The PDK used here is IHP SG13G2 with a modified .lib file: the timing, capacitance and power values were changed, while the .lef, .gds and wire RC files are unchanged. All results below are for the modified .lib, and differ from what the original PDK gives.

**src/rtl/tone_synth.sv**
```systemverilog
// tone_synth: square-wave tone generator driven by a sequencer's (enable, frequency) pair.
// An accumulator modulo CLK_HZ advances by 2*freq each cycle. Each time it wraps, the
// wave toggles, so the average frequency is exactly freq Hz with no divider or multiplier.
// Frequency changes and stops are applied only at waveform edges, so notes never click.
module tone_synth #(
    parameter int CLK_HZ    = 50000000,
    parameter int AMPLITUDE = 8192
) (
    input  logic               iClock,
    input  logic               iReset,
    input  logic               iEnable,
    input  logic [15:0]        iFreq,
    output logic               oWave,
    output logic signed [15:0] oSample,
    output logic               oActive,
    output logic               oPeriod
);

    // One extra bit so acc + 2*freq (< 2*CLK_HZ) never overflows.
    localparam int ACC_W = $clog2(CLK_HZ) + 1;
    localparam int HALF  = CLK_HZ / 2;
    // If CLK_HZ/2 exceeds the 16-bit range, no request can exceed it.
    localparam logic [15:0]        HALF16  = (HALF > 65535) ? 16'hFFFF : HALF[15:0];
    localparam logic [ACC_W-1:0]   CLK_W   = ACC_W'(CLK_HZ);
    localparam logic signed [15:0] AMP_POS = 16'(AMPLITUDE);
    localparam logic signed [15:0] AMP_NEG = -AMP_POS;

    typedef enum logic [1:0] {
        IDLE     = 2'd0,
        RUN      = 2'd1,
        STOPPING = 2'd2
    } state_t;

    state_t                state_q, state_d;
    logic [ACC_W-1:0]      acc_q, acc_d;
    logic                  wave_q, wave_d;
    logic [15:0]           freq_q, freq_d;
    logic                  period_q, period_d;
    logic signed [15:0]    sample_q, sample_d;
    logic                  active_q, active_d;

    logic [15:0]           freq_clamp;
    logic [ACC_W-1:0]      step;
    logic [ACC_W-1:0]      sum;
    logic                  toggle;
    logic                  stopping;

    // Input clamp and accumulator arithmetic shared by all states.
    always_comb begin
        freq_clamp = (iFreq > HALF16) ? HALF16 : iFreq;
        step       = ACC_W'({freq_q, 1'b0});
        sum        = acc_q + step;
        toggle     = (sum >= CLK_W);
        // A re-raised enable in STOPPING cancels the stop, so only the live level matters.
        stopping   = ~iEnable;
    end

    // State register plus the datapath registers, with synchronous reset.
    always_ff @(posedge iClock) begin
        if (iReset) begin
            state_q  <= IDLE;
            acc_q    <= '0;
            wave_q   <= 1'b0;
            freq_q   <= '0;
            period_q <= 1'b0;
            sample_q <= '0;
            active_q <= 1'b0;
        end else begin
            state_q  <= state_d;
            acc_q    <= acc_d;
            wave_q   <= wave_d;
            freq_q   <= freq_d;
            period_q <= period_d;
            sample_q <= sample_d;
            active_q <= active_d;
        end
    end

    // Next-state logic: phase accumulation, edge-aligned frequency updates and stops.
    always_comb begin
        state_d  = state_q;
        acc_d    = acc_q;
        wave_d   = wave_q;
        freq_d   = freq_q;
        period_d = 1'b0;
        case (state_q)
            IDLE: begin
                acc_d  = '0;
                wave_d = 1'b0;
                if (iEnable) begin
                    state_d = RUN;
                    freq_d  = freq_clamp;
                    wave_d  = (freq_clamp != 16'd0);
                end
            end
            default: begin
                if (freq_q == 16'd0) begin
                    acc_d = '0;
                    if (stopping) begin
                        state_d = IDLE;
                        wave_d  = 1'b0;
                    end else begin
                        // Silence: keep polling the request so a new note starts fresh.
                        state_d = RUN;
                        freq_d  = freq_clamp;
                        wave_d  = (freq_clamp != 16'd0);
                    end
                end else if (stopping) begin
                    if (toggle) begin
                        // Finish on a waveform edge. A pending fall is taken, but a pending rise is dropped.
                        state_d  = IDLE;
                        wave_d   = 1'b0;
                        acc_d    = '0;
                        period_d = wave_q;
                    end else begin
                        state_d = STOPPING;
                        acc_d   = sum;
                    end
                end else begin
                    state_d = RUN;
                    if (toggle) begin
                        acc_d = sum - CLK_W;
                        if (wave_q) begin
                            wave_d   = 1'b0;
                            period_d = 1'b1;
                            freq_d   = freq_clamp;
                        end else begin
                            wave_d = 1'b1;
                        end
                    end else begin
                        acc_d = sum;
                    end
                end
            end
        endcase
    end

    // Output decode from next-state values, so every output is registered and aligned.
    always_comb begin
        active_d = (state_d != IDLE);
        if (wave_d)
            sample_d = AMP_POS;
        else if (active_d && (freq_d != 16'd0))
            sample_d = AMP_NEG;
        else
            sample_d = '0;
    end

    assign oWave   = wave_q;
    assign oPeriod = period_q;
    assign oSample = sample_q;
    assign oActive = active_q;

endmodule

```
**config.mk**
```make
export PLATFORM = ihp-sg13g2
export DESIGN_NAME = tone_synth
export DESIGN_NICKNAME = d
export VERILOG_FILES = /design/src/rtl/tone_synth.sv
export SDC_FILE = /design/constraint.sdc
export NUM_CORES = 1
export LEC_CHECK = 0
export ABC_AREA = 1
export BUFFER_PORTS_ARGS = -buffer_cell sg13g2_buf_2
export CORE_UTILIZATION = 45
export CTS_CLUSTER_SIZE = 6
export DETAILED_ROUTE_END_ITERATION = 6
export LIB_FILES = /design/modified/sg13g2_stdcell_typ_1p20V_25C.lib
export PLACE_DENSITY = 0.66
export SYNTH_ARGS = -nofsm -noshare
export SYNTH_HDL_FRONTEND = slang
export SYNTH_SLANG_ARGS = --single-unit
```
**constraint.sdc**
```tcl
create_clock -name iClock -period 2.7 [get_ports iClock]
set_clock_uncertainty 0.15 [all_clocks]
set_input_delay 0.135 -clock iClock [delete_from_list [all_inputs] [get_ports iClock]]
set_output_delay 0.135 -clock iClock [all_outputs]
set_load 0.02 [all_outputs]
```
**ihp-sg13g2_excerpts/config.mk**
```make
# Some lines of ihp-sg13g2/config.mk
# A value set with ?= is a default, which the design's own settings replace.
export DONT_USE_CELLS += \
sg13g2_lgcp_1 \
sg13g2_sighold \
sg13g2_slgcp_1 \
sg13g2_dfrbp_2
export IO_PLACER_V ?= Metal2
export IO_PLACER_H ?= Metal3
export MIN_ROUTING_LAYER    ?= Metal2
export MAX_ROUTING_LAYER    ?= Metal5
```
**ihp-sg13g2_excerpts/tech.lef**
```lef
# Some lines of ihp-sg13g2/lef/sg13g2_tech.lef
LAYER Metal1
  TYPE ROUTING ;
  DIRECTION HORIZONTAL ;
  PITCH 0.42 ;
  WIDTH 0.16 ;
END Metal1
LAYER Metal2
  TYPE ROUTING ;
  DIRECTION VERTICAL ;
  PITCH 0.48 ;
  WIDTH 0.20 ;
END Metal2
LAYER Metal3
  TYPE ROUTING ;
  DIRECTION HORIZONTAL ;
  PITCH 0.42 ;
  WIDTH 0.20 ;
END Metal3
LAYER Metal4
  TYPE ROUTING ;
  DIRECTION VERTICAL ;
  PITCH 0.48 ;
  WIDTH 0.20 ;
END Metal4
LAYER Metal5
  TYPE ROUTING ;
  DIRECTION HORIZONTAL ;
  PITCH 0.42 ;
  WIDTH 0.20 ;
END Metal5
# Some lines of ihp-sg13g2/lef/sg13g2_stdcell.lef
SITE CoreSite
  CLASS CORE ;
  SIZE 0.48 BY 3.78 ;
END CoreSite
```
**ihp-sg13g2_excerpts/setRC.tcl**
```tcl
# Some lines of ihp-sg13g2/setRC.tcl
# Resistance in kohm and capacitance in pF, per um of wire. Final timing uses extracted values instead.
set_layer_rc -layer Metal2 -resistance 2.53519E-03 -capacitance 1.69121E-04
set_layer_rc -layer Metal3 -resistance 1.54329E-03 -capacitance 1.82832E-04
set_layer_rc -layer Metal4 -resistance 6.31424E-04 -capacitance 1.66454E-04
set_layer_rc -layer Metal5 -resistance 6.84051E-04 -capacitance 8.57431E-05
set_wire_rc -signal -resistance 2.07259E-03 -capacitance 1.73072E-04
set_wire_rc -clock -resistance 2.48603E-03 -capacitance 1.44812E-04
```
**ihp-sg13g2_excerpts/modified/cells.lib**
```liberty
/* modified .lib (not the original values) */
/* Excerpt of the modified library that the flow read. Cells: for some kinds of gate, the type with
   the most instances after synthesis (run 1). Some cells of the worst setup path after layout (run
   1) are included. Some of that path's arcs have their delay table, with only the index points near
   the path's slews and loads. Of an arc's conditions, only those that set its delay on the path are
   kept. The other tables are samples, cut to their first index points. Everything else is left out.
   */
/* /design/modified/sg13g2_stdcell_typ_1p20V_25C.lib (modified) */
library (sg13g2_stdcell_typ_1p20V_25C) {
  delay_model : table_lookup;
  capacitive_load_unit (1,pf);
  leakage_power_unit : "1pW";
  time_unit : "1ns";
  voltage_unit : "1V";
  input_threshold_pct_fall : 50;
  input_threshold_pct_rise : 50;
  nom_voltage : 1.2;
  output_threshold_pct_fall : 50;
  output_threshold_pct_rise : 50;
  slew_lower_threshold_pct_fall : 20;
  slew_lower_threshold_pct_rise : 20;
  slew_upper_threshold_pct_fall : 80;
  slew_upper_threshold_pct_rise : 80;
  power_lut_template (POWER_7x7ds1) {
    variable_1 : input_transition_time;
    variable_2 : total_output_net_capacitance;
  }
  lu_table_template (TIMING_DELAY_7x7ds1) {
    variable_1 : input_net_transition;
    variable_2 : total_output_net_capacitance;
  }
  power_lut_template (passive_POWER_7x1ds1) {
    variable_1 : input_transition_time;
  }
  cell (sg13g2_a21oi_1) {
    area : 9.072;
    cell_leakage_power : 135.083;
    pin (Y) {
      direction : "output";
      function : "!((A1*A2)+B1)";
      max_capacitance : 0.3;
      timing () {
        related_pin : "A1";
        timing_sense : negative_unate;
        timing_type : combinational;
        cell_rise (TIMING_DELAY_7x7ds1) {
          index_1 ("0.0186, 0.0966, 0.174");
          index_2 ("0.001, 0.0234, 0.039");
          values ( \
            "0.041281, 0.157259, 0.236488", \
            "0.0639301, 0.185823, 0.265425", \
            "0.0763282, 0.209838, 0.290453" \
          );
        }
      }
    }
    pin (A1) {
      direction : "input";
      capacitance : 0.0039181;
      rise_capacitance : 0.0038817;
      fall_capacitance : 0.0039545;
    }
    pin (A2) {
      direction : "input";
      capacitance : 0.00396434;
      rise_capacitance : 0.00402457;
      fall_capacitance : 0.00390411;
    }
    pin (B1) {
      direction : "input";
      capacitance : 0.00374178;
      rise_capacitance : 0.00383344;
      fall_capacitance : 0.00365013;
    }
  }
  cell (sg13g2_and2_1) {
    area : 9.072;
    cell_leakage_power : 196.782;
    pin (X) {
      direction : "output";
      function : "(A*B)";
      max_capacitance : 0.3;
      timing () {
        related_pin : "A";
        timing_sense : positive_unate;
        timing_type : combinational;
        cell_rise (TIMING_DELAY_7x7ds1) {
          index_1 ("0.0186, 0.0966, 0.174");
          index_2 ("0.001, 0.0234");
          values ( \
            "0.0769051, 0.156695", \
            "0.114245, 0.195164", \
            "0.138749, 0.220626" \
          );
        }
      }
    }
    pin (A) {
      direction : "input";
      capacitance : 0.00386469;
      rise_capacitance : 0.00386744;
      fall_capacitance : 0.00386192;
    }
    pin (B) {
      direction : "input";
      capacitance : 0.0038549;
      rise_capacitance : 0.00393604;
      fall_capacitance : 0.00377376;
    }
  }
  cell (sg13g2_buf_1) {
    area : 7.2576;
    cell_leakage_power : 138.999;
    pin (X) {
      direction : "output";
      function : "A";
      max_capacitance : 0.3;
      timing () {
        related_pin : "A";
        timing_sense : positive_unate;
        timing_type : combinational;
        cell_fall (TIMING_DELAY_7x7ds1) {
          index_1 ("0.0186, 0.0966, 0.174");
          index_2 ("0.001, 0.0234");
          values ( \
            "0.0716697, 0.146732", \
            "0.116255, 0.193305", \
            "0.143373, 0.222311" \
          );
        }
      }
    }
    pin (A) {
      direction : "input";
      capacitance : 0.00228602;
      rise_capacitance : 0.00231566;
      fall_capacitance : 0.00225639;
    }
  }
  cell (sg13g2_buf_2) {
    area : 9.072;
    pin (X) {
      direction : "output";
      function : "A";
      max_capacitance : 0.6;
      timing () {
        related_pin : "A";
        timing_sense : positive_unate;
        timing_type : combinational;
        cell_rise (TIMING_DELAY_7x7ds1) {
          index_1 ("0.0186, 0.0966");
          index_2 ("0.001, 0.0468");
          values ( \
            "0.0762529, 0.171635", \
            "0.127171, 0.224023" \
          );
        }
      }
    }
    pin (A) {
      direction : "input";
      capacitance : 0.00264545;
      rise_capacitance : 0.00268963;
      fall_capacitance : 0.00260128;
    }
  }
  cell (sg13g2_dfrbpq_1) {
    area : 48.9888;
    cell_leakage_power : 704.512;
    pin (Q) {
      direction : "output";
      function : "IQ";
      max_capacitance : 0.3;
    }
    pin (CLK) {
      direction : "input";
      capacitance : 0.00290816;
      rise_capacitance : 0.00311782;
      fall_capacitance : 0.00266357;
      internal_power () {
        rise_power (passive_POWER_7x1ds1) {
          index_1 ("0.0186, 0.0966, 0.174");
          values ( \
            "0.0132562, 0.0127926, 0.0128243" \
          );
        }
      }
    }
    pin (D) {
      direction : "input";
      capacitance : 0.0014906;
      rise_capacitance : 0.00148001;
      fall_capacitance : 0.00150121;
    }
    pin (RESET_B) {
      direction : "input";
      capacitance : 0.00534099;
      rise_capacitance : 0.00535142;
      fall_capacitance : 0.0053323;
    }
    ff (IQ,IQN) {
      clear : "RESET_B'";
      clocked_on : "CLK";
      next_state : "D";
    }
  }
  cell (sg13g2_dfrbpq_2) {
    area : 50.8032;
    pin (Q) {
      direction : "output";
      function : "IQ";
      max_capacitance : 0.6;
      timing () {
        related_pin : "CLK";
        timing_sense : non_unate;
        timing_type : rising_edge;
        cell_fall (TIMING_DELAY_7x7ds1) {
          index_1 ("0.0186, 0.0966, 0.174");
          index_2 ("0.001, 0.0468");
          values ( \
            "0.131769, 0.181044", \
            "0.161455, 0.210672", \
            "0.181454, 0.230667" \
          );
        }
      }
    }
    pin (CLK) {
      direction : "input";
      capacitance : 0.00291801;
      rise_capacitance : 0.00312802;
      fall_capacitance : 0.002673;
    }
    pin (D) {
      direction : "input";
      capacitance : 0.00149444;
      rise_capacitance : 0.001484;
      fall_capacitance : 0.0015049;
    }
    pin (RESET_B) {
      direction : "input";
      capacitance : 0.00538726;
      rise_capacitance : 0.00539813;
      fall_capacitance : 0.00537819;
    }
    ff (IQ,IQN) {
      clear : "RESET_B'";
      clocked_on : "CLK";
      next_state : "D";
    }
  }
  cell (sg13g2_inv_1) {
    area : 5.4432;
    cell_leakage_power : 71.8236;
    pin (Y) {
      direction : "output";
      function : "!(A)";
      max_capacitance : 0.3;
      timing () {
        related_pin : "A";
        timing_sense : negative_unate;
        timing_type : combinational;
        cell_rise (TIMING_DELAY_7x7ds1) {
          index_1 ("0.0186, 0.0966");
          index_2 ("0.001, 0.0234");
          values ( \
            "0.0283793, 0.117158", \
            "0.0549701, 0.175783" \
          );
        }
      }
    }
    pin (A) {
      direction : "input";
      capacitance : 0.00392841;
      rise_capacitance : 0.0039993;
      fall_capacitance : 0.00385752;
    }
  }
  cell (sg13g2_nand2_1) {
    area : 7.2576;
    cell_leakage_power : 126.743;
    pin (Y) {
      direction : "output";
      function : "!(A*B)";
      max_capacitance : 0.3;
      timing () {
        related_pin : "A";
        timing_sense : negative_unate;
        timing_type : combinational;
        cell_rise (TIMING_DELAY_7x7ds1) {
          index_1 ("0.0186, 0.0966");
          index_2 ("0.001, 0.0234, 0.039");
          values ( \
            "0.022718, 0.0868603, 0.130096", \
            "0.0437056, 0.129513, 0.174291" \
          );
        }
      }
      internal_power () {
        related_pin : "B";
        rise_power (POWER_7x7ds1) {
          index_1 ("0.0186, 0.0966");
          index_2 ("0.001, 0.0234");
          values ( \
            "0.00308822, 0.0033218", \
            "0.00284671, 0.00310629" \
          );
        }
      }
    }
    pin (A) {
      direction : "input";
      capacitance : 0.00354969;
      rise_capacitance : 0.003601;
      fall_capacitance : 0.00349839;
    }
    pin (B) {
      direction : "input";
      capacitance : 0.00366309;
      rise_capacitance : 0.00380812;
      fall_capacitance : 0.00351805;
    }
  }
  cell (sg13g2_nor2_1) {
    area : 7.2576;
    cell_leakage_power : 158.384;
    pin (Y) {
      direction : "output";
      function : "!(A+B)";
      max_capacitance : 0.3;
      timing () {
        related_pin : "B";
        timing_sense : negative_unate;
        timing_type : combinational;
        cell_fall (TIMING_DELAY_7x7ds1) {
          index_1 ("0.0186, 0.0966");
          index_2 ("0.001, 0.0234, 0.039");
          values ( \
            "0.0190867, 0.0641543, 0.0941436", \
            "0.037581, 0.104209, 0.136756" \
          );
        }
      }
      internal_power () {
        related_pin : "B";
        rise_power (POWER_7x7ds1) {
          index_1 ("0.0186, 0.0966, 0.174");
          index_2 ("0.001, 0.0234");
          values ( \
            "0.00251203, 0.00298187", \
            "0.00241821, 0.00269703", \
            "0.0025915, 0.00267215" \
          );
        }
      }
    }
    pin (A) {
      direction : "input";
      capacitance : 0.00352719;
      rise_capacitance : 0.00349413;
      fall_capacitance : 0.00356025;
    }
    pin (B) {
      direction : "input";
      capacitance : 0.00338611;
      rise_capacitance : 0.00347161;
      fall_capacitance : 0.00330059;
    }
  }
  cell (sg13g2_nor2b_2) {
    area : 12.7008;
    pin (Y) {
      direction : "output";
      function : "!(A+!B_N)";
      max_capacitance : 0.6;
      timing () {
        related_pin : "B_N";
        timing_sense : positive_unate;
        timing_type : combinational;
        cell_fall (TIMING_DELAY_7x7ds1) {
          index_1 ("0.0186, 0.0966");
          index_2 ("0.001, 0.0468");
          values ( \
            "0.0609432, 0.112906", \
            "0.0929508, 0.145827" \
          );
        }
      }
    }
    pin (A) {
      direction : "input";
      capacitance : 0.00657911;
      rise_capacitance : 0.00676046;
      fall_capacitance : 0.00639778;
    }
    pin (B_N) {
      direction : "input";
      capacitance : 0.00310935;
      rise_capacitance : 0.00316102;
      fall_capacitance : 0.00305767;
    }
  }
  cell (sg13g2_nor3_2) {
    area : 16.3296;
    pin (Y) {
      direction : "output";
      function : "!(A+B+C)";
      max_capacitance : 0.6;
      timing () {
        related_pin : "C";
        timing_sense : negative_unate;
        timing_type : combinational;
        cell_rise (TIMING_DELAY_7x7ds1) {
          index_1 ("0.0186, 0.0966");
          index_2 ("0.001, 0.0468");
          values ( \
            "0.0402792, 0.220568", \
            "0.0604888, 0.24607" \
          );
        }
      }
    }
    pin (A) {
      direction : "input";
      capacitance : 0.00668124;
      rise_capacitance : 0.00660494;
      fall_capacitance : 0.00675755;
    }
    pin (B) {
      direction : "input";
      capacitance : 0.00667209;
      rise_capacitance : 0.00667017;
      fall_capacitance : 0.00667399;
    }
    pin (C) {
      direction : "input";
      capacitance : 0.00646335;
      rise_capacitance : 0.00666205;
      fall_capacitance : 0.00626463;
    }
  }
  cell (sg13g2_o21ai_1) {
    area : 9.072;
    cell_leakage_power : 148.169;
    pin (Y) {
      direction : "output";
      function : "!((A1+A2)*B1)";
      max_capacitance : 0.3;
      timing () {
        related_pin : "A1";
        timing_sense : negative_unate;
        timing_type : combinational;
        cell_rise (TIMING_DELAY_7x7ds1) {
          index_1 ("0.0186, 0.0966, 0.174");
          index_2 ("0.001, 0.0234");
          values ( \
            "0.0655047, 0.219154", \
            "0.0934413, 0.250911", \
            "0.111606, 0.27809" \
          );
        }
      }
    }
    pin (A1) {
      direction : "input";
      capacitance : 0.00441673;
      rise_capacitance : 0.00453808;
      fall_capacitance : 0.00429539;
    }
    pin (A2) {
      direction : "input";
      capacitance : 0.00437619;
      rise_capacitance : 0.00462108;
      fall_capacitance : 0.00413129;
    }
    pin (B1) {
      direction : "input";
      capacitance : 0.00420462;
      rise_capacitance : 0.0043225;
      fall_capacitance : 0.00408673;
    }
  }
  cell (sg13g2_tiehi) {
    area : 7.2576;
    cell_leakage_power : 117.294;
    pin (L_HI) {
      direction : "output";
      function : "1";
    }
  }
  cell (sg13g2_xnor2_1) {
    area : 14.5152;
    cell_leakage_power : 297.994;
    pin (Y) {
      direction : "output";
      function : "!(A^B)";
      max_capacitance : 0.3;
    }
    pin (A) {
      direction : "input";
      capacitance : 0.00612775;
      rise_capacitance : 0.00616393;
      fall_capacitance : 0.00609157;
    }
    pin (B) {
      direction : "input";
      capacitance : 0.00554626;
      rise_capacitance : 0.00556947;
      fall_capacitance : 0.00552304;
    }
  }
  cell (sg13g2_xor2_1) {
    area : 14.5152;
    pin (X) {
      direction : "output";
      function : "(A^B)";
      max_capacitance : 0.3;
      timing () {
        related_pin : "A";
        timing_sense : positive_unate;
        timing_type : combinational;
        when : "!B";
        cell_fall (TIMING_DELAY_7x7ds1) {
          index_1 ("0.0186, 0.0966");
          index_2 ("0.001, 0.0234");
          values ( \
            "0.0990523, 0.168585", \
            "0.131738, 0.202416" \
          );
        }
      }
    }
    pin (A) {
      direction : "input";
      capacitance : 0.00626234;
      rise_capacitance : 0.00633688;
      fall_capacitance : 0.0061878;
    }
    pin (B) {
      direction : "input";
      capacitance : 0.00559781;
      rise_capacitance : 0.00568628;
      fall_capacitance : 0.00550935;
    }
  }
}
```
(results with the modified .lib)
# Cells and area after synthesis (run 1), for the excerpt's cell types
synth_cell_usage:
  columns: ["lib_cell", "n", "total_area_um2"]
  rows:
  - ["nor2_1", 112, 812.9]
  - ["nand2_1", 77, 558.8]
  - ["dfrbpq_1", 49, 2400.5]
  - ["inv_1", 48, 261.3]
  - ["a21oi_1", 44, 399.2]
  - ["buf_1", 23, 166.9]
  - ["nor2b_2", 20, 254.0]
  - ["xnor2_1", 10, 145.2]
  - ["nor3_2", 7, 114.3]
  - ["o21ai_1", 6, 54.4]
  - ["xor2_1", 5, 72.6]
  - ["and2_1", 5, 45.4]
  - ["buf_2", 4, 36.3]
  - ["tiehi", 1, 7.3]
  - ["types not in the excerpt (17)", 124, 1273.6]
  - ["total", 535, 6602.5]

# Cell delays on the worst setup path of the routed design (run 1)
# Extracted parasitics: loads include the wires, and delays are computed at the effective capacitance, not at the whole load.
layout_launch:
  path_type: "flip-flop to flip-flop"
  launch_clock_arrival_ns: 0.3396
layout_path_arcs:
  columns: ["lib_cell", "arc", "edge_in_out", "wire_delay_in_ns", "in_slew_ns", "output_load_pF", "arc_delay_ns", "t_out_ns"]
  rows:
  - ["dfrbpq_2", "CLK -> Q", "rise -> fall", 0.0000, 0.0659, 0.0154, 0.1652, 0.5048]
  - ["xor2_1", "A -> X", "fall -> fall", 0.0001, 0.0289, 0.0100, 0.1314, 0.6364]
  - ["buf_1", "A -> X", "fall -> fall", 0.0001, 0.0858, 0.0046, 0.1226, 0.7591]
  - ["nor2b_2", "B_N -> Y", "fall -> fall", 0.0001, 0.0357, 0.0116, 0.0800, 0.8392]
  - ["nor2b_2", "A -> Y", "fall -> rise", 0.0001, 0.0308, 0.0122, 0.0590, 0.8983]
  - ["nor2b_2", "A -> Y", "rise -> fall", 0.0001, 0.0585, 0.0132, 0.0421, 0.9405]
  - ["nor3_2", "C -> Y", "fall -> rise", 0.0002, 0.0322, 0.0115, 0.0853, 1.0260]
  - ["buf_2", "A -> X", "rise -> rise", 0.0001, 0.0917, 0.0038, 0.1299, 1.1560]
  - ["buf_1", "A -> X", "rise -> rise", 0.0000, 0.0319, 0.0072, 0.1000, 1.2560]
  - ["buf_1", "A -> X", "rise -> rise", 0.0001, 0.0523, 0.0050, 0.1033, 1.3594]
  - ["buf_1", "A -> X", "rise -> rise", 0.0000, 0.0421, 0.0062, 0.1018, 1.4612]
  - ["buf_1", "A -> X", "rise -> rise", 0.0001, 0.0473, 0.0056, 0.1027, 1.5640]
  - ["[5 not listed]", null, null, null, null, null, null, null]
  - ["buf_1", "A -> X", "rise -> rise", 0.0001, 0.0501, 0.0040, 0.0977, 2.1655]
  - ["buf_1", "A -> X", "rise -> rise", 0.0000, 0.0367, 0.0088, 0.1091, 2.2746]
  - ["buf_1", "A -> X", "rise -> rise", 0.0002, 0.0609, 0.0064, 0.1138, 2.3886]
  - ["buf_1", "A -> X", "rise -> rise", 0.0001, 0.0494, 0.0046, 0.0999, 2.4885]
  - ["buf_1", "A -> X", "rise -> rise", 0.0001, 0.0398, 0.0056, 0.0984, 2.5870]
  - ["buf_1", "A -> X", "rise -> rise", 0.0001, 0.0446, 0.0031, 0.0909, 2.6780]
  - ["buf_1", "A -> X", "rise -> rise", 0.0000, 0.0320, 0.0033, 0.0846, 2.7626]
  - ["buf_1", "A -> X", "rise -> rise", 0.0000, 0.0325, 0.0068, 0.0988, 2.8614]
  - ["buf_1", "A -> X", "rise -> rise", 0.0001, 0.0502, 0.0089, 0.1174, 2.9789]
  - ["nor2_1", "B -> Y", "rise -> fall", 0.0001, 0.0618, 0.0110, 0.0546, 3.0336]
  - ["xnor2_1", "A -> Y", "fall -> fall", 0.0002, 0.0541, 0.0117, 0.1507, 3.1845]
  - ["nor2_2", "A -> Y", "fall -> rise", 0.0003, 0.1005, 0.0032, 0.0613, 3.2461]
layout_path_end:
  arrival_time_ns: 3.2462
  t_required_ns: 2.8066
  setup_slack_ns: -0.4395

(results with the modified .lib)
==> results of run 1 <==
[flip-flops by register name (all words and copies together), names as in the netlist]
name     flops
oActive      1
oSample      2
freq_q      16
acc_q       26
oWave        1
oPeriod      1
state_q      2
[layout make-up]
cell class,count,area (um2),share of cell area
multi-input combinational,404,3920,0.432
sequential,49,2410,0.265
timing repair buffer,207,1810,0.199
tie,62,450,0.0496
inverter,50,298,0.0328
clock buffer,16,194,0.0214
[final timing paths]
kind                                            from                   end  slack [ps]  cells past startpoint
worst max-delay path            freq_q[2]$_SDFF_PP0_   acc_q[6]$_SDFF_PP0_        -440                     28
worst min-delay path                         iEnable  acc_q[11]$_SDFF_PP0_          40                      4
worst max register to register  freq_q[2]$_SDFF_PP0_   acc_q[6]$_SDFF_PP0_        -440                     28
worst min register to register  acc_q[26]$_SDFF_PP0_  acc_q[26]$_SDFF_PP0_         110                      2
[synthesized netlist by cell type (3+ instances only)]
library cell	instances
o21ai_1	6
buf_2	4
inv_1	48
a21oi_1	44
dfrbpq_1	49
nor2_1	112
nand4_1	3
nand2_1	77
a21o_1	3
nor3_1	27
nand2_2	24
nor2b_1	31
nand2b_1	3
nor4_1	9
nor2b_2	20
buf_1	23
nor3_2	7
xor2_1	5
xnor2_1	10
nor2_2	11
and2_1	5
[metal layers]
layer   vias to the layer above  track usage
Metal1                     2152            -
Metal2                     1640        0.241
Metal3                      127        0.113
Metal4                        2      0.00318
Metal5                        -            0
[power breakdown]
group / switching [W] / total, W / internal, W
logic: 0.000211 / 0.000397 / 0.000185
registers: 0.0000256 / 0.00125 / 0.00122
clock network: 0.000174 / 0.000355 / 0.000180
[worst max-delay path: cells and delay by family, from the launching register on]
kind	cells	cell delay [ps]
buf+inv	20	2070
flops	1	170
simple gates	6	380
xor+xnor	2	280
[stage by stage]
stage / TNS, ps / instances / hold WS (ps) / power [W] / utilization
floorplan: -141 / 595 / 80.2 / 0.00150 / -
global placement: -2670 / 697 / 93.1 / 0.00159 / 0.556
detailed placement: -6250 / 697 / 98.8 / 0.00160 / 0.556
CTS: -4200 / 769 / 19.2 / 0.00200 / 0.624
global route: -22050 / 788 / -6.54 / 0.00208 / 0.643
finish: -12320 / 788 / 43.0 / 0.00200 / 0.643
[cells in the final DEF, fill, tap and decap left out, drive strengths merged, types with 9 or more instances in the layout]
cell and count:
nor2b 51, nor3 34, buf 221, a21oi 46
nor4 9, nand2 101, dfrbpq 49, tielo 13
xnor2 10, tiehi 49, inv 50, nor2 123
[cells by family after synthesis]
family / count (synthesis)
XOR/XNOR: 15
AND/OR/NAND/NOR: 331
other: 2
buffers and inverters: 80
flip-flops: 49
AO/OA/AOI/OAI: 58
[repair_timing]
action                                  CTS  global route
pin swaps                                16            13
hold endpoints to repair                  6             1
resized for setup                        63            29
setup buffers                            58            32
endpoints found under the setup margin   45            47
==> results.yml, run 1 <==
sta:
  setup_ws_ps: -440
  slew_violations: 0
  drv_fanout: 0
  finalHoldViolations: 0
  maxSlewHeadroom: 0.894
  worst_slew_pin_slew_ps: 265
  fmax_ghz: 0.319
  setup_violations: 45
  fin_crit_sh: 1.16
  rsz0062_at_grt: "true"
  fin_crit_ps: 3140
hold_path:
  hold_class: "in -> reg"
synth:
  syn_area_mm2: 0.00660
  ys_seq_area_frac: 0.364
  synth_area_leader_cell: "dfrbpq_1"
  synth-seq-cells: 49
  synth_area_leaders: "dfrbpq_1 (36%), nor2_1 (12%), nand2_1 (8.5%)"
  synthCells: 535
  yosysTopAreaCellShare: 0.364
  synth.distinct_cells: 31
  synth_top_flop_cell: "dfrbpq_1"
  synth_simple_gate_area_frac: 0.434
  synth_compound_area_frac: 0.0844
  yosys_warnings: 1
  synth_comb_area_leader: "simple AND/OR/NAND/NOR gates"
  synthMuxAreaShare: 0
  synth_xor_area_frac: 0.0330
  avgSynthCellArea_um2: 12.3
pwr:
  max-vdd-ir-drop_mv: 3.21
  power.leakage_nw: 646
  p_per_area_mw_per_mm2: 220
detailed_routing:
  wl_metal4_um: 914
  vias: 3921
  top_layer: "Metal5"
  drt_iter0_drc: 321
  final_antenna_net_count: 0
  drtPass1Iterations: 5
  drt-wirelength-per-cell_um: 18.9
  wirelength_um: 14900
  wl_metal2_um: 8620
  wl_metal3_um: 5320
  viasPerCell: 4.98
  drcViolationCount: 0
global_routing:
  grt_max_degree: 9
  grt_pass1_wl_um: 23700
  grt_use_total: 0.0856
  gr-total-overflow: 0
  antenna_found_initial: 0
  first_global_vias: 3843
run_status:
  violations: "negative setup slack"
  status: "finished, violations left"
worst_setup_path:
  startpoint_type: "flip-flop"
  end_kind: "flip-flop"
  cp.arrival_ps: 3250
  cp_max_fo: 3
  slowest_delay_ps: 170
  crit_required_ps: 2810
  crit_path_frequent_cell: "buf_1"
  critPathKind: "reg -> reg"
  cp_slowest_cell: "dfrbpq_2"
layout:
  diodes: 0
  drive_gt1_frac: 0.250
  area_delta_synth_final_pct: 37.5
  fin_area_mm2: 0.00908
  fillers: 802
  nets: 802
clock_tree:
  clkLatencyLatePin_ps: 350
  cts.htree.levels: 3
  clk_pin_slew_worst_paths_ps: 70
  numCtsBuffers: 9
  numClockSinks: 49
  cts_tree: "built"
  hold_buffers: 2
  cts_buffer_depth: 2
  cts_root_buf: "buf_4"
placement:
  dp_hpwl_um: 10900
  port-buffer-count: 24
  dpl-instance-area_mm2: 0.00785
  post-place-ws_ps: -252
  place_congestion: 0.504
die:
  fp.dieH_um: 156
  die_w_um: 156
  nWellTaps: 0
  start_util: 0.468
  io-pin-count: 38
  core_mm2: 0.0141
  row_count: 31
  die_area_mm2: 0.0244
run:
  maxCapViolations: 0
(Power assumes the default switching activity.)
==> run 2, diff against run 1 <==
--- a/config.mk
+++ b/config.mk
@@ -12,6 +12,7 @@
 export DETAILED_ROUTE_END_ITERATION = 6
 export LIB_FILES = /design/modified/sg13g2_stdcell_typ_1p20V_25C.lib
 export PLACE_DENSITY = 0.66
+export SKIP_CTS_REPAIR_TIMING = 1
 export SYNTH_ARGS = -nofsm -noshare
 export SYNTH_HDL_FRONTEND = slang
 export SYNTH_SLANG_ARGS = --single-unit
(results with the modified .lib)
==> run 2 against run 1 <==
Net effect: the flow still finishes with violations (negative setup slack); sequential share of layout area rose by 0.78 points; via count fell by 0.51%; non-clock buffer count fell by 17; power fell by 1.1%; first-iteration DRC count fell by 23%; sequential power barely moved; design area fell by 2.7%; cell count fell by 2.2%; flip-flop and latch count did not move; worst hold slack improved by 1.7 ps; critical path depth did not move.
==> results.yml, run 2 (synthesis gave the netlist of run 1 again) <==
layout:
  fin_area_mm2: 0.00883
  largest_reg_flops: 26
  multi_input_area_mm2: 0.00389
  top_regs: "acc_q (26), freq_q (16)"
  top_register: "acc_q"
  diodes: 0
  final_common_cell: "buf_1"
  final-seq-area_mm2: 0.00241
  drive_gt1_frac: 0.240
  final_util: 0.626
  nets: 785
  final_cell_mix: "buf_1 (149), nor2_1 (101), nand2_1 (51)"
  area_delta_synth_final_pct: 33.8
  fillers: 833
run_status:
  status: "finished, violations left"
  violations: "negative setup slack"
sta:
  rsz0062_at_grt: "true"
  setup_ws_ps: -422
  fin_crit_sh: 1.16
  maxSlewHeadroom: 0.901
  finalHoldViolations: 0
  worst_slew_pin_slew_ps: 249
  fmax_ghz: 0.320
  drv_fanout: 0
  slew_violations: 0
  tns_ps: -10940
  setup_violations: 45
  fin_crit_ps: 3120
global_routing:
  grt_use_total: 0.0768
  first_global_vias: 3614
  grt_max_degree: 9
  grt_pass1_wl_um: 21500
  gr-total-overflow: 0
  antenna_found_initial: 0
worst_setup_path:
  crit_path_frequent_cell: "buf_1"
  cp_max_fo: 3
  end_kind: "flip-flop"
  crit_required_ps: 2810
  critPathKind: "reg -> reg"
  slowest_delay_ps: 170
  cp.arrival_ps: 3230
  worst-path-buf-inv: 24
  r2r_cells: 28
  path_depth: 28
  cp_slowest_cell: "dfrbpq_2"
  cp_top_family: "buffers and inverters"
  startpoint_type: "flip-flop"
clock_tree:
  cts.htree.levels: 3
  cts_root_buf: "buf_4"
  cts_buffer_depth: 2
  numCtsBuffers: 9
  numClockSinks: 49
  clk_pin_slew_worst_paths_ps: 70
  clkLatencyLatePin_ps: 340
  cts_tree: "built"
die:
  die_w_um: 156
  fp.dieH_um: 156
  io-pin-count: 38
  die_area_mm2: 0.0244
  start_util: 0.468
  row_count: 31
  core_mm2: 0.0141
  nWellTaps: 0
detailed_routing:
  wl_metal3_um: 5360
  drt_iter0_drc: 247
  drt-wirelength-per-cell_um: 19.2
  drcViolationCount: 0
  wirelength_um: 14800
  wl_metal2_um: 8460
  viasPerCell: 5.06
  vias: 3901
  drtPass1Iterations: 4
  wl_metal4_um: 916
  final_antenna_net_count: 0
hold_path:
  hold_class: "in -> reg"
  min_path_cells: 4
pwr:
  p_seq_frac: 0.631
  p_int_w: 0.00157
  max-vdd-ir-drop_mv: 3.52
  p_per_area_mw_per_mm2: 224
  clock_power_share: 0.179
  p_sw_w: 0.000404
  power.leakage_nw: 663
  pwr-share-comb: 0.190
  p_sw_frac: 0.204
placement:
  place_congestion: 0.504
  dpl-instance-area_mm2: 0.00785
  dp_hpwl_um: 10900
  port-buffer-count: 24
run:
  maxCapViolations: 0
run 2: path summary, 6_finish.rpt:
| kind | start | to | slack [ps] |
|---|---|---|---|
| worst max register to register | freq_q[1]$_SDFF_PP0_ | acc_q[3]$_SDFF_PP0_ | -420 |
| worst min-delay path | iEnable | acc_q[11]$_SDFF_PP0_ | 40 |
| worst max-delay path | freq_q[1]$_SDFF_PP0_ | acc_q[3]$_SDFF_PP0_ | -420 |
| worst min register to register | acc_q[26]$_SDFF_PP0_ | acc_q[26]$_SDFF_PP0_ | 120 |
run 2: final cells by class:
class | instances | area share
Clock buffer | 16 | 0.0220
Inverter | 50 | 0.0337
Multi-Input combinational cell | 404 | 0.440
Sequential cell | 49 | 0.273
Tie cell | 62 | 0.0509
Timing Repair Buffer | 190 | 0.181
run 2: worst min-delay path, cell delays in order:
cell and delay [ps]:
buf_2 160, a21o_1 130, a22oi_1 60, nor2_1 30
run 2: stage by stage:
stage	total power, W	hold WS, ps	std cells	setup WS (ps)
global placement	0.00159	93.1	697	-149
floorplan	0.00150	80.2	595	-71.7
CTS	0.00194	-190	713	-270
global route	0.00206	-3.55	771	-707
detailed placement	0.00160	98.8	697	-252
finish	0.00197	44.7	771	-422
run 2: layer usage:
layer   track usage  part of all wire  up-vias
Metal1            -                 -     2109
Metal2        0.204              0.57     1660
Metal3        0.111              0.36      126
Metal4      0.00300             0.062        6
Metal5            0            0.0028        -
run 2: power groups by stage:
stage                     clock (W)  combinational (W)  sequential, W
after floorplan                   0           0.000234        0.00126
after global placement            0           0.000320        0.00127
after detailed placement          0           0.000328        0.00127
after CTS                  0.000368           0.000329        0.00124
after global routing       0.000399           0.000411        0.00125
final                      0.000353           0.000375        0.00125
==> run 3, diff against run 2 <==
--- a/config.mk
+++ b/config.mk
@@ -7,12 +7,14 @@
 export LEC_CHECK = 0
 export ABC_AREA = 1
 export BUFFER_PORTS_ARGS = -buffer_cell sg13g2_buf_2
+export CORE_MARGIN = 24
 export CORE_UTILIZATION = 45
 export CTS_CLUSTER_SIZE = 6
 export DETAILED_ROUTE_END_ITERATION = 6
 export LIB_FILES = /design/modified/sg13g2_stdcell_typ_1p20V_25C.lib
 export PLACE_DENSITY = 0.66
 export SKIP_CTS_REPAIR_TIMING = 1
+export SKIP_LAST_GASP = 1
 export SYNTH_ARGS = -nofsm -noshare
 export SYNTH_HDL_FRONTEND = slang
 export SYNTH_SLANG_ARGS = --single-unit
==> constraint.sdc (replaced) <==
create_clock -name iClock -period 2.7 [get_ports iClock]
set_clock_uncertainty 0.15 [all_clocks]
set_input_delay 0 -clock iClock [delete_from_list [all_inputs] [get_ports iClock]]
set_output_delay 0 -clock iClock [all_outputs]
set_load 0.02 [all_outputs]
(results with the modified .lib)
==> run 3 against run 2 <==
Net effect: the flow still finishes with violations (negative setup slack); design area shrank 1.2%; wire length shrank 5.4%; worst setup slack gained 61 ps; first-iteration DRC count shrank 19%; fmax grew 2.0%; clock power grew 3%; flip-flop and latch count is the same; via count shrank 4.3%.
==> results.yml, run 3 (synthesis gave the netlist of run 1 again) <==
run_status:
  status: "finished, violations left"
  violations: "negative setup slack"
worst_setup_path:
  cp_max_fo: 6
  timing.rr.start: "acc_q[3]$_SDFF_PP0_"
  cp.arrival_ps: 3160
  r2r-end: "oSample[13]$_SDFF_PP0_"
  r2r_cells: 36
  crit_path_frequent_cell: "nor2b_2"
  r2r_slack_ps: -360
  crit_required_ps: 2800
  startpoint: "acc_q[3]$_SDFF_PP0_"
  cp_slowest_cell: "nand2_2"
  end_kind: "flip-flop"
  slowest_delay_ps: 190
  crit_path_end: "oSample[13]$_SDFF_PP0_"
  startpoint_type: "flip-flop"
  critPathKind: "reg -> reg"
global_routing:
  grt.metal4_usage: 0
  grt_use_metal3: 0.0930
  gr-total-overflow: 0
  grt_use_metal2: 0.172
  grt.busiest_layer: "Metal2"
  grt_max_degree: 9
  grt_pass1_wl_um: 21500
  antenna_found_initial: 0
  first_global_vias: 3548
  grt_use_total: 0.0640
die:
  nWellTaps: 0
  core_mm2: 0.0142
  die_w_um: 169
  start_util: 0.466
  row_count: 31
  io-pin-count: 38
  die_area_mm2: 0.0286
  fp.dieH_um: 169
pwr:
  p_sw_w: 0.000408
  power.leakage_nw: 694
  finalPower_w: 0.00199
  pwr-share-comb: 0.190
  max-vdd-ir-drop_mv: 2.50
  p_int_w: 0.00158
  p_sw_frac: 0.205
  p_per_area_mw_per_mm2: 228
  p_seq_frac: 0.627
  clock_power_share: 0.183
clock_tree:
  cts.htree.levels: 3
  cts_tree: "built"
  cts_buffer_depth: 2
  cts_root_buf: "buf_4"
  clk_pin_slew_worst_paths_ps: 80
  clkLatencyLatePin_ps: 340
  numCtsBuffers: 9
  numClockSinks: 49
detailed_routing:
  wirelength_um: 14000
  drcViolationCount: 0
  drt-wirelength-per-cell_um: 18.7
  vias: 3732
  final_antenna_net_count: 0
  drtPass1Iterations: 4
  viasPerCell: 4.99
  drt_iter0_drc: 200
hold_path:
  hold_class: "in -> reg"
sta:
  fin_crit_ps: 3060
  maxSlewHeadroom: 0.889
  slew_violations: 0
  rsz0062_at_grt: "true"
  fmax_ghz: 0.327
  setup_violations: 46
  drv_fanout: 0
  setup_ws_ps: -361
  finalHoldViolations: 0
  fin_crit_sh: 1.13
  worst_slew_pin_slew_ps: 279
layout:
  fillers: 831
  top_regs: "acc_q (26), freq_q (16)"
  top_register: "acc_q"
  nets: 762
  final-seq-area_mm2: 0.00241
  area_delta_synth_final_pct: 32.2
  final_cell_mix: "buf_1 (110), nor2_1 (107), nand2_2 (59)"
  instances_no_fill: 748
  diodes: 0
  drive_gt1_frac: 0.233
  largest_reg_flops: 26
  multi_input_area_mm2: 0.00382
  final_common_cell: "buf_1"
run:
  maxCapViolations: 0
placement:
  place_congestion: 0.510
  port-buffer-count: 24
  place_inst: 698
  dp_hpwl_um: 10900
## run 3: per-layer routing
metal   up-vias  part of all wire  wire [um]
Metal2     1592              0.59       8230
Metal3       78              0.38       5310
Metal1     2062                 -          -
Metal4        0             0.031        440
Metal5        -                 0          0
## run 3: layout make-up
cell class	count	share of cell area
Inverter	50	0.0322
Sequential cell	49	0.276
Multi-Input combinational cell	404	0.437
Timing Repair Buffer	167	0.181
Tie cell	62	0.0515
Clock buffer	16	0.0222
## run 3: metrics by stage
step,utilization,worst slack (ps),area (um2),TNS (ps),hold WS [ps]
after floorplan,-,-71.7,7070,-141,1.52
after global placement,0.554,-202,7850,-3910,93.4
after detailed placement,0.554,-287,7850,-7600,93.9
after CTS,0.568,-306,8050,-8820,-243
after global routing,0.616,-636,8730,-23070,10.2
final,0.616,-361,8730,-10380,1.72
## run 3: how the worst min path moves through the flow
stage,startpoint,slack [ps],cells after the start,endpoint
2_1_floorplan,oActive$_SDFF_PP0_,2,0,oActive
3_3_place_gp,acc_q[26]$_SDFF_PP0_,90,2,acc_q[26]$_SDFF_PP0_
3_5_place_dp,oActive$_SDFF_PP0_,90,1,oActive
4_1_cts,iEnable,-240,2,state_q[1]$_SDFF_PP0_
5_1_grt,iFreq[11],10,8,freq_q[11]$_SDFF_PP0_
6_report,iFreq[14],2,8,freq_q[14]$_SDFF_PP0_
## run 3: worst max-delay path: cells and delay by family (launching register included)
family | cells | cell delay (ps)
and+or+nand+nor | 34 | 2340
buffers and inverters | 1 | 190
xor gates and xnor gates | 1 | 150
DFF | 1 | 170
## run 3: power by group through the flow
stage	Clock [W]	Combinational (W)	Sequential, W
after floorplan	0	0.000234	0.00126
after global routing	0.000410	0.000413	0.00125
after CTS	0.000379	0.000324	0.00124
after detailed placement	0	0.000322	0.00127
final	0.000363	0.000378	0.00125
after global placement	0	0.000317	0.00127
